File: config.mk
export PLATFORM = ihp-sg13g2
export DESIGN_NAME = inst_fetch
export DESIGN_NICKNAME = d
export VERILOG_FILES = /design/src/rtl/inst_fetch.sv
export SDC_FILE = /design/constraint.sdc
export NUM_CORES = 1
export LEC_CHECK = 0
export BUFFER_PORTS_ARGS = -buffer_cell sg13g2_buf_2
export CORE_MARGIN = 25
export CORE_UTILIZATION = 42
export CTS_CLUSTER_DIAMETER = 40
export CTS_CLUSTER_SIZE = 7
export DETAILED_ROUTE_END_ITERATION = 10
export PLACE_DENSITY_LB_ADDON = 0.25
export SYNTH_ARGS = -nofsm -noshare
export SYNTH_HDL_FRONTEND = slang
export SYNTH_SLANG_ARGS = --single-unit
File: constraint.sdc
create_clock -name clk -period 1.09 [get_ports clk]
set_input_delay 0.0545 -clock clk [delete_from_list [all_inputs] [get_ports clk]]
set_output_delay 0.0545 -clock clk [all_outputs]
set_load 0.03 [all_outputs]
File: src/rtl/inst_fetch.sv
// inst_fetch: single-outstanding instruction fetch unit.
//
// Requests one instruction word from instruction memory at PC_now, holds it
// in the inst register until downstream consumes it, then advances the PC to
// the externally computed PC_next. A consumed instruction with op_code 4'b0000
// stops fetching until reset.
//
// Ports
//   clk, rst_n     clock; asynchronous active-low reset
//   PC_next        next-PC value, loaded when inst is consumed
//   PC_now         current PC register
//   imem_req       fetch request (REQ state only)
//   imem_addr      fetch address, equal to PC_now
//   imem_gnt       memory accepted the request
//   imem_rvalid    imem_rdata valid this cycle
//   imem_rdata     returned instruction word
//   inst           held instruction register
//   inst_valid     inst awaiting consumption (HOLD state only)
//   inst_ready     downstream consumes inst this cycle
//   op_code        inst[IW-1:IW-4]
//   inst_addr      inst[7:0]
//   halted         fetch stopped on halt opcode
//   retire_cnt     wrapping count of consumed instructions
module inst_fetch #(
  parameter logic [7:0]  RESET_PC = 8'h00,
  parameter int unsigned IW       = 16
) (
  input  logic          clk,
  input  logic          rst_n,
  input  logic [7:0]    PC_next,
  output logic [7:0]    PC_now,
  output logic          imem_req,
  output logic [7:0]    imem_addr,
  input  logic          imem_gnt,
  input  logic          imem_rvalid,
  input  logic [IW-1:0] imem_rdata,
  output logic [IW-1:0] inst,
  output logic          inst_valid,
  input  logic          inst_ready,
  output logic [3:0]    op_code,
  output logic [7:0]    inst_addr,
  output logic          halted,
  output logic [7:0]    retire_cnt
);

  typedef enum logic [2:0] {
    IDLE,
    REQ,
    WAIT,
    HOLD,
    HALT
  } state_t;

  state_t state, state_nxt;
  logic   capture;
  logic   consume;

  always_ff @(posedge clk or negedge rst_n) begin
    if (!rst_n) begin
      state      <= IDLE;
      PC_now     <= RESET_PC;
      inst       <= '0;
      retire_cnt <= '0;
    end else begin
      state <= state_nxt;
      if (capture) begin
        inst <= imem_rdata;
      end
      if (consume) begin
        PC_now     <= PC_next;
        retire_cnt <= retire_cnt + 8'd1;
      end
    end
  end

  always_comb begin
    state_nxt  = state;
    imem_req   = 1'b0;
    inst_valid = 1'b0;
    halted     = 1'b0;
    capture    = 1'b0;
    consume    = 1'b0;
    case (state)
      IDLE: state_nxt = REQ;
      REQ: begin
        imem_req = 1'b1;
        if (imem_gnt) begin
          state_nxt = WAIT;
        end
      end
      WAIT: begin
        // rvalid is only meaningful here; stale responses elsewhere are dropped
        if (imem_rvalid) begin
          capture   = 1'b1;
          state_nxt = HOLD;
        end
      end
      HOLD: begin
        inst_valid = 1'b1;
        if (inst_ready) begin
          consume   = 1'b1;
          state_nxt = (op_code == 4'b0000) ? HALT : REQ;
        end
      end
      HALT: halted = 1'b1;
      default: state_nxt = IDLE;
    endcase
  end

  assign imem_addr = PC_now;
  assign op_code   = inst[IW-1 -: 4];
  assign inst_addr = inst[7:0];

endmodule

==> flow_summary.json, run 1 <==
{
  "rsz0062_at_grt": "no",
  "grt_max_degree": 9,
  "cts_made_buffers": 9,
  "fillers": 345,
  "path_clk_slew_ns": 0.04,
  "crit_slowest_cell": "dfrbpq_1",
  "nWellTaps": 0,
  "io_buffers": 83,
  "overflow": 0,
  "std_cell_rows": 21,
  "ys_ff_latch": 35,
  "drt-vias-per-instance": 5.192,
  "outcome": "finished clean",
  "setup_slack_ns": 0.08214,
  "wl_metal3_um": 2733,
  "yosysWarningCount": 1,
  "top_layer": "Metal4",
  "power_mw": 5.840,
  "grt_pass1_wl_um": 9259,
  "layout-drive-gt1-share_pct": 47.20,
  "tns_ns": 0,
  "insertion_delay_ns": 0.22,
  "tightest_slew_ns": 0.2215,
  "cts.sinks": 35,
  "syn_to_final_growth_pct": 31.43,
  "cp_max_fo": 8,
  "wl_per_cell_um": 29.63,
  "pin_count": 84,
  "drv_fanout": 0,
  "die_x_um": 131.2,
  "pre_cts_ws_ns": 0.04875,
  "power_switching_mw": 2.038,
  "clkPwrFrac_pct": 10.4,
  "powerDensity_mw_per_mm2": 1604,
  "setup_violations": 0,
  "route.detailed.drc": 0,
  "num_vias": 1111,
  "yosysSeqAreaShare_pct": 61.89,
  "avgSynthCellArea_um2": 22.16,
  "final_cell_mix": "buf_2 (87), dfrbpq_1 (33), mux2_1 (24), inv_1 (10)",
  "first_iter_violations": 76,
  "arrival_ns": 0.95,
  "power_leakage_nw": 196.7,
  "cts_max_path_buffers": 2,
  "ir_drop_mv": 13.70,
  "power.internal_mw": 3.802,
  "synth_cell_types": 23,
  "min_period_over_period_pct": 92.46,
  "cp-start-kind": "flop",
  "layout_commonest_cell": "buf_2",
  "cts_max_level": 3,
  "period_minus_slack_ns": 1.008,
  "layoutNonFillerInstCount": 214,
  "synthCells": 125,
  "swShare_pct": 34.90,
  "cts_tree": "done",
  "dp.cells": 199,
  "max_stage_delay_ns": 0.21,
  "diodes": 0,
  "grt_usage_pct": 5.164,
  "worst_path_most_repeated_cell": "buf_2",
  "die-area_mm2": 0.01722,
  "hpwl_um": 5293,
  "hold_class": "in2reg",
  "required_ns": 1.04,
  "nNetsFinal": 240,
  "grt_pass1_vias": 1200,
  "maxCapViolations": 0,
  "routed_wl_um": 6341,
  "drt-metal2-wl_um": 3521,
  "fmax_ghz": 0.9922,
  "cts_root_buffer": "buf_4",
  "antenna_found_initial": 0,
  "place_congestion": 0.5233,
  "route.metal4.wl_um": 86,
  "path_cells": "nand2b_1, buf_2, buf_1, nor2_1, buf_2",
  "ant_nets": 0,
  "fin_skew_ns": 0.005892,
  "die_h_um": 131.2,
  "critPathKind": "reg2out",
  "relSlewSlack_pct": 91.16,
  "drt_first_pass_iters": 4,
  "start_util_pct": 43.28,
  "hold_viol": 0,
  "hold_ws_ns": 0.02214,
  "cts_setup_buffers": 0,
  "comb_power_share_pct": 40.6,
  "coreArea_mm2": 0.006401,
  "syn_area_mm2": 0.002771,
  "power_frac_seq_pct": 49.0,
  "synth_fp_nets": 154,
  "end_kind": "primary output",
  "maxSlewViolCount": 0
}
## logic make-up after synthesis
group / count (synthesis) / share of synthesized area, %
DFF: 35 / 61.89
buffers and inverters: 29 / 8.055
and+or+nand+nor: 26 / 8.906
muxes: 24 / 15.72
xor gates and xnor gates: 8 / 4.191
AOI/OAI and AO/OA: 3 / 1.243
## power by group through the flow
stage	logic (mW)	registers (mW)	clock network [mW]
floorplan	1.09	3.32	0
global placement	2.39	2.85	0
detailed placement	2.42	2.88	0
CTS	2.42	2.87	0.625
global route	2.52	2.94	0.679
finish	2.37	2.86	0.608
## metrics by stage
stage,utilization (%),area [um^2]
2_1_floorplan,-,2771
6_report,56.89,3642
3_5_place_dp,54.05,3460
4_1_cts,56.55,3620
5_1_grt,56.89,3642
3_3_place_gp,54.05,3460
## final timing paths
path / startpoint / endpoint / slack [ns] / cells after the start
worst max register to register: state[1] / inst[14] / 0.09 / 5
min in group asynchronous: rst_n / inst[8] / 0.06 / 1
worst min-delay path: imem_rdata[0] / inst[0] / 0.02 / 2
max in group asynchronous: rst_n / state[2] / 0.74 / 2
worst min register to register: retire_cnt[7] / retire_cnt[7] / 0.28 / 1
worst max-delay path: state[2] / imem_req / 0.08 / 5
## cell type report
type / count / area, um^2 / area share, %
clock buffer: 9 / 130.6 / 3.587
clock inverter: 5 / 27.22 / 0.7474
inverter: 6 / 38.10 / 1.046
multi-input combinational: 61 / 832.8 / 22.87
sequential: 35 / 1718 / 47.18
timing repair buffer: 98 / 894.5 / 24.56
## flip-flops by register name, summed over array words and instances (netlist names)
name / count
inst: 16
PC_now: 8
retire_cnt: 8
state: 3
## critical path: cells and delay by family (launching register included)
| family | cells | cell delay (ns) |
|---|---|---|
| buffers and inverters | 3 | 0.35 |
| flip-flops | 1 | 0.21 |
| AND/OR/NAND/NOR | 2 | 0.17 |
## cell usage after synthesis
library cell / n / share of area (%)
mux2_1: 24 / 16
buf_1: 21 / 5.5
nor4_2: 1 / 0.79
nor4_1: 4 / 1.6
nand3_1: 1 / 0.33
o21ai_1: 1 / 0.33
or4_1: 1 / 0.52
nor2b_1: 1 / 0.33
xor2_1: 5 / 2.6
inv_4: 1 / 0.39
nor3_1: 5 / 1.6
a221oi_1: 1 / 0.52
buf_8: 1 / 0.85
xnor2_1: 3 / 1.6
nand2_1: 4 / 1.0
nand4_1: 1 / 0.39
a22oi_1: 1 / 0.39
buf_2: 1 / 0.33
nand2b_1: 2 / 0.65
nor2_1: 5 / 1.3
dfrbpq_1: 35 / 62
inv_1: 5 / 0.98
or2_1: 1 / 0.33
## layer usage
metal,track usage (%),up-vias
Metal5,0,-
Metal2,13.50,483
Metal3,7.813,16
Metal4,0,0
Metal1,-,612
## timing repair
action,4_1_cts,5_1_grt
setup endpoints to repair,2,15
resized for setup,1,3
hold endpoints to repair,0,1
hold buffers,0,1
No activity file was read; power rests on OpenSTA's default activity.
==> inputs of run 2 (changes only) <==
Settings changed: CELL_PAD_IN_SITES_DETAIL_PLACEMENT set to 1, CELL_PAD_IN_SITES_GLOBAL_PLACEMENT set to 1, CORE_UTILIZATION 42 to 33.
==> run 2 against run 1 <==
Against the previous run: critical endpoint is now PC_now[0]; via count rose by 4.4%; utilization fell by 10 points; critical path depth unchanged.
==> flow_summary.json, run 2 (synthesis results as in run 1) <==
{
  "outcome": "finished clean",
  "pin_count": 84,
  "drt_first_pass_iters": 4,
  "place_congestion": 0.5386,
  "nWellTaps": 0,
  "power_leakage_nw": 265.3,
  "tightest_slew_ns": 0.2754,
  "grt_usage_pct": 4.912,
  "nNetsFinal": 244,
  "ir_drop_mv": 11.84,
  "tns_ns": 0,
  "cts_root_buffer": "buf_4",
  "largestRegisters": "inst x16, PC_now x8, retire_cnt x8",
  "syn_to_final_growth_pct": 33.60,
  "die_x_um": 141.6,
  "arrival_ns": 1.10,
  "first_iter_violations": 58,
  "route.detailed.drc": 0,
  "power_switching_mw": 2.095,
  "hold_viol": 0,
  "setup_violations": 0,
  "power_frac_seq_pct": 48.0,
  "layout_commonest_cell": "buf_2",
  "cp_num_buf_inv": 2,
  "cp_top_family": "simple AND/OR/NAND/NOR gates",
  "cp_max_fo": 8,
  "maxSlewViolCount": 0,
  "drt-vias-per-instance": 5.321,
  "grt_pass1_vias": 1330,
  "routed_wl_um": 6972,
  "max_stage_delay_ns": 0.21,
  "powerDensity_mw_per_mm2": 1610,
  "coreArea_mm2": 0.007887,
  "overflow": 0,
  "hold_class": "in2reg",
  "power.internal_mw": 3.865,
  "period_minus_slack_ns": 0.9987,
  "utilization_pct": 46.93,
  "min_period_over_period_pct": 91.63,
  "post_dp_cell_area_mm2": 0.003487,
  "layout-drive-gt1-share_pct": 46.79,
  "fin_skew_ns": 0.003542,
  "hold_ws_ns": 0.02460,
  "grt_max_degree": 9,
  "cts_max_level": 3,
  "cts_made_buffers": 9,
  "num_vias": 1160,
  "swShare_pct": 35.15,
  "diodes": 0,
  "path_cells": "nand2b_2, buf_1, nor2_1, buf_4, mux2_1",
  "hpwl_um": 5861,
  "final_cell_mix": "buf_2 (81), dfrbpq_1 (33), mux2_1 (24), buf_1 (16), buf_4 (12)",
  "final_area_mm2": 0.003701,
  "relSlewSlack_pct": 89.02,
  "wl_per_cell_um": 31.98,
  "clkPwrFrac_pct": 10.2,
  "cts.sinks": 35,
  "fmax_ghz": 1.001,
  "maxCapViolations": 0,
  "required_ns": 1.19,
  "power_mw": 5.961,
  "io_buffers": 83,
  "largest_reg_flops": 16,
  "drv_fanout": 0,
  "start_util_pct": 35.13,
  "ant_nets": 0,
  "end_kind": "flop",
  "crit_slowest_cell": "dfrbpq_2",
  "comb_power_share_pct": 41.8,
  "critPathKind": "reg2reg",
  "cts_max_path_buffers": 2,
  "antenna_found_initial": 0,
  "path_clk_slew_ns": 0.04,
  "insertion_delay_ns": 0.22,
  "die-area_mm2": 0.02006,
  "grt_pass1_wl_um": 10100,
  "cp-start-kind": "flop",
  "die_h_um": 141.6,
  "holdBufCountCts": 0,
  "regMostFlops": "inst",
  "rsz0062_at_grt": "no",
  "std_cell_rows": 23,
  "cts_tree": "done"
}
-- run 2: cell count changes in the layout (fill, tap and decap cells not counted), sizes merged --
cell         before  now
dlygate4sd3       1    0
buf             106  111
-- run 2: power groups by stage --
stage,Combinational [mW],Sequential [mW],Clock [mW]
floorplan,1.09,3.32,0
global placement,2.43,2.86,0
detailed placement,2.47,2.89,0
CTS,2.51,2.88,0.635
global route,2.67,2.94,0.695
finish,2.49,2.86,0.608
-- run 2: layout make-up --
class,count,area (um^2)
inverters,6,38.10
fillers,537,4186
clock buffers,9,130.6
flip-flops and latches,35,1718
multi-input cells,61,845.5
repair buffers,102,941.7
clock inverters,5,27.22
-- run 2: layer usage --
metal,GRT usage [%],wire (um),vias up
Metal1,-,-,619
Metal3,7.548,3004,6
Metal5,0,0,-
Metal4,0,20,0
Metal2,12.70,3947,535
-- run 2: worst register-to-register path, delay by kind of cell, from the launching register on --
kind                   cells  stage delay, ns
buffers and inverters      2            0.25
and+or+nand+nor            2            0.25
DFF                        1            0.21
muxes                      1            0.17
-- run 2: timing repair --
| item | CTS | global route |
|---|---|---|
| setup buffers | 1 | 0 |
| endpoints found under the setup margin | 2 | 10 |
| gates resized for setup | 3 | 7 |
-- run 2: final timing paths --
check,startpoint,to,slack (ns),cells past startpoint
hold reg to reg,retire_cnt[7],retire_cnt[7],0.28,1
hold / removal,PC_next[7],PC_now[7],0.02,2
setup reg to reg,state[2],PC_now[0],0.09,5
min in group asynchronous,rst_n,state[1],0.06,1
max in group asynchronous,rst_n,retire_cnt[2],0.72,2
setup / recovery,state[2],PC_now[0],0.09,5
-- run 2: through the flow --
stage | std cells | setup WS, ns
after global routing | 218 | 0.006910
after CTS | 218 | 0.007385
after detailed placement | 203 | 0.07800
after global placement | 203 | 0.1240
final | 218 | 0.09128
after floorplan | 125 | 0.01471
==> inputs of run 3 (changes only) <==
--- a/config.mk
+++ b/config.mk
@@ -15,4 +15,5 @@
 export DETAILED_ROUTE_END_ITERATION = 10
 export PLACE_DENSITY_LB_ADDON = 0.25
+export REMOVE_ABC_BUFFERS = 1
 export SYNTH_ARGS = -nofsm -noshare
 export SYNTH_HDL_FRONTEND = slang
==> constraint.sdc (replaced) <==
create_clock -name clk -period 1.09 [get_ports clk]
set_input_delay 0.109 -clock clk [delete_from_list [all_inputs] [get_ports clk]]
set_output_delay 0.109 -clock clk [all_outputs]
set_load 0.03 [all_outputs]
==> run 3 against run 2 <==
Against the previous run: critical path depth is the same; setup slack lost 0.0016 ns; global-route usage grew 0.051 points; sequential power is essentially flat; count of clock-buffer cells in the layout is the same.
==> flow_summary.json, run 3 (synthesis results as in run 1) <==
{
  "outcome": "finished clean",
  "relSlewSlack_pct": 90.04,
  "crit_slowest_cell": "dfrbpq_1",
  "layout_commonest_cell": "buf_2",
  "maxSlewViolCount": 0,
  "cts_tree": "done",
  "fillers": 542,
  "cp_top_family": "buffers and inverters",
  "maxCapViolations": 0,
  "fmax_ghz": 0.9997,
  "critPathKind": "reg2reg",
  "grt_max_degree": 9,
  "min_period_over_period_pct": 91.77,
  "nWellTaps": 0,
  "hpwl_um": 5997,
  "cts_setup_buffers": 0,
  "die_h_um": 141.6,
  "required_ns": 1.19,
  "cts.sinks": 35,
  "setup_violations": 0,
  "hold_viol": 0,
  "worst-path-stages": 5,
  "holdPathStages": 2,
  "grt_usage_pct": 4.962,
  "path_clk_slew_ns": 0.04,
  "cts_max_level": 3,
  "grt_pass1_wl_um": 10150,
  "cts_max_path_buffers": 2,
  "largestRegisters": "inst x16, PC_now x8, retire_cnt x8",
  "final_area_mm2": 0.003654,
  "die-area_mm2": 0.02006,
  "antenna_found_initial": 0,
  "insertion_delay_ns": 0.22,
  "drt-vias-per-instance": 5.230,
  "path_cells": "inv_4, nor4_2, buf_8, buf_4, mux2_1",
  "max_stage_delay_ns": 0.23,
  "cts_made_buffers": 9,
  "nNetsFinal": 239,
  "die_x_um": 141.6,
  "start_util_pct": 35.13,
  "fin_skew_ns": 0.005291,
  "power_leakage_nw": 266.7,
  "cp_num_buf_inv": 3,
  "regMostFlops": "inst",
  "ant_nets": 0,
  "routed_wl_um": 7068,
  "utilization_pct": 46.33,
  "final_cell_mix": "buf_2 (86), dfrbpq_1 (35), mux2_1 (24), inv_1 (10), buf_4 (10)",
  "end_kind": "flop",
  "route.detailed.drc": 0,
  "powerDensity_mw_per_mm2": 1614,
  "std_cell_rows": 23,
  "pin_count": 84,
  "first_iter_violations": 73,
  "grt_pass1_vias": 1292,
  "setup_slack_ns": 0.08968,
  "pre_cts_ws_ns": 0.01151,
  "holdBufCountCts": 0,
  "ir_drop_mv": 9.760,
  "post_dp_cell_area_mm2": 0.003462,
  "io_buffers": 83,
  "coreArea_mm2": 0.007887,
  "cts_root_buffer": "buf_4",
  "place_congestion": 0.5724,
  "period_minus_slack_ns": 1.000,
  "tightest_slew_ns": 0.2498,
  "syn_to_final_growth_pct": 31.89,
  "layout-drive-gt1-share_pct": 47.89,
  "num_vias": 1114,
  "r2r_cells": 5,
  "overflow": 0,
  "rsz0062_at_grt": "no",
  "arrival_ns": 1.10,
  "hold_class": "in2reg",
  "cp_max_fo": 8,
  "drv_fanout": 0,
  "drt_first_pass_iters": 4,
  "cp-start-kind": "flop",
  "cts_resized": 1,
  "wl_per_cell_um": 33.18,
  "largest_reg_flops": 16,
  "diodes": 0
}
[run 3: cell types whose count changed in the layout (fill, tap and decap cells not counted), sizes merged]
cell,previous run,this run
buf,111,106
[run 3: final cells by class]
cell class                      instances  area (um^2)  area share [%]
Sequential cell                        35         1715           46.92
Timing Repair Buffer                   97        883.6           24.18
Multi-Input combinational cell         61        860.0           23.54
Inverter                                6        38.10           1.043
Clock buffer                            9        130.6           3.575
Clock inverter                          5        27.22          0.7448
[run 3: per-stage QoR]
step / power [mW] / hold slack (ns) / TNS [ns] / std cells
after floorplan: 4.256 / 0.2060 / -3.428 / 102
after global placement: 5.281 / 0.2698 / 0 / 199
after detailed placement: 5.351 / 0.2786 / 0 / 199
after CTS: 5.980 / 0.06530 / 0 / 213
after global routing: 6.208 / 0.05886 / 0 / 213
final: 5.898 / 0.07749 / 0 / 213
[run 3: path summary, 6_finish.rpt]
kind	from	endpoint	slack, ns
max in group asynchronous	rst_n	retire_cnt[7]	0.66
hold / removal	PC_next[5]	PC_now[5]	0.08
setup / recovery	state[1]	inst[9]	0.09
min in group asynchronous	rst_n	inst[8]	0.14
setup reg to reg	state[1]	inst[9]	0.09
hold reg to reg	retire_cnt[6]	retire_cnt[6]	0.29
[run 3: layer usage]
metal / routed length [um] / share of wire [%] / global-route usage, % / up-vias
Metal2: 3795 / 54 / 12.25 / 501
Metal5: 0 / 0 / 0 / -
Metal4: 32 / 0.45 / 0 / 0
Metal1: - / - / - / 606
Metal3: 3241 / 46 / 8.066 / 7
[run 3: report_power, final]
part / switching, mW / internal [mW]
registers: 0.299 / 2.55
clock network: 0.297 / 0.316
logic: 1.50 / 0.937
total: 2.10 / 3.80
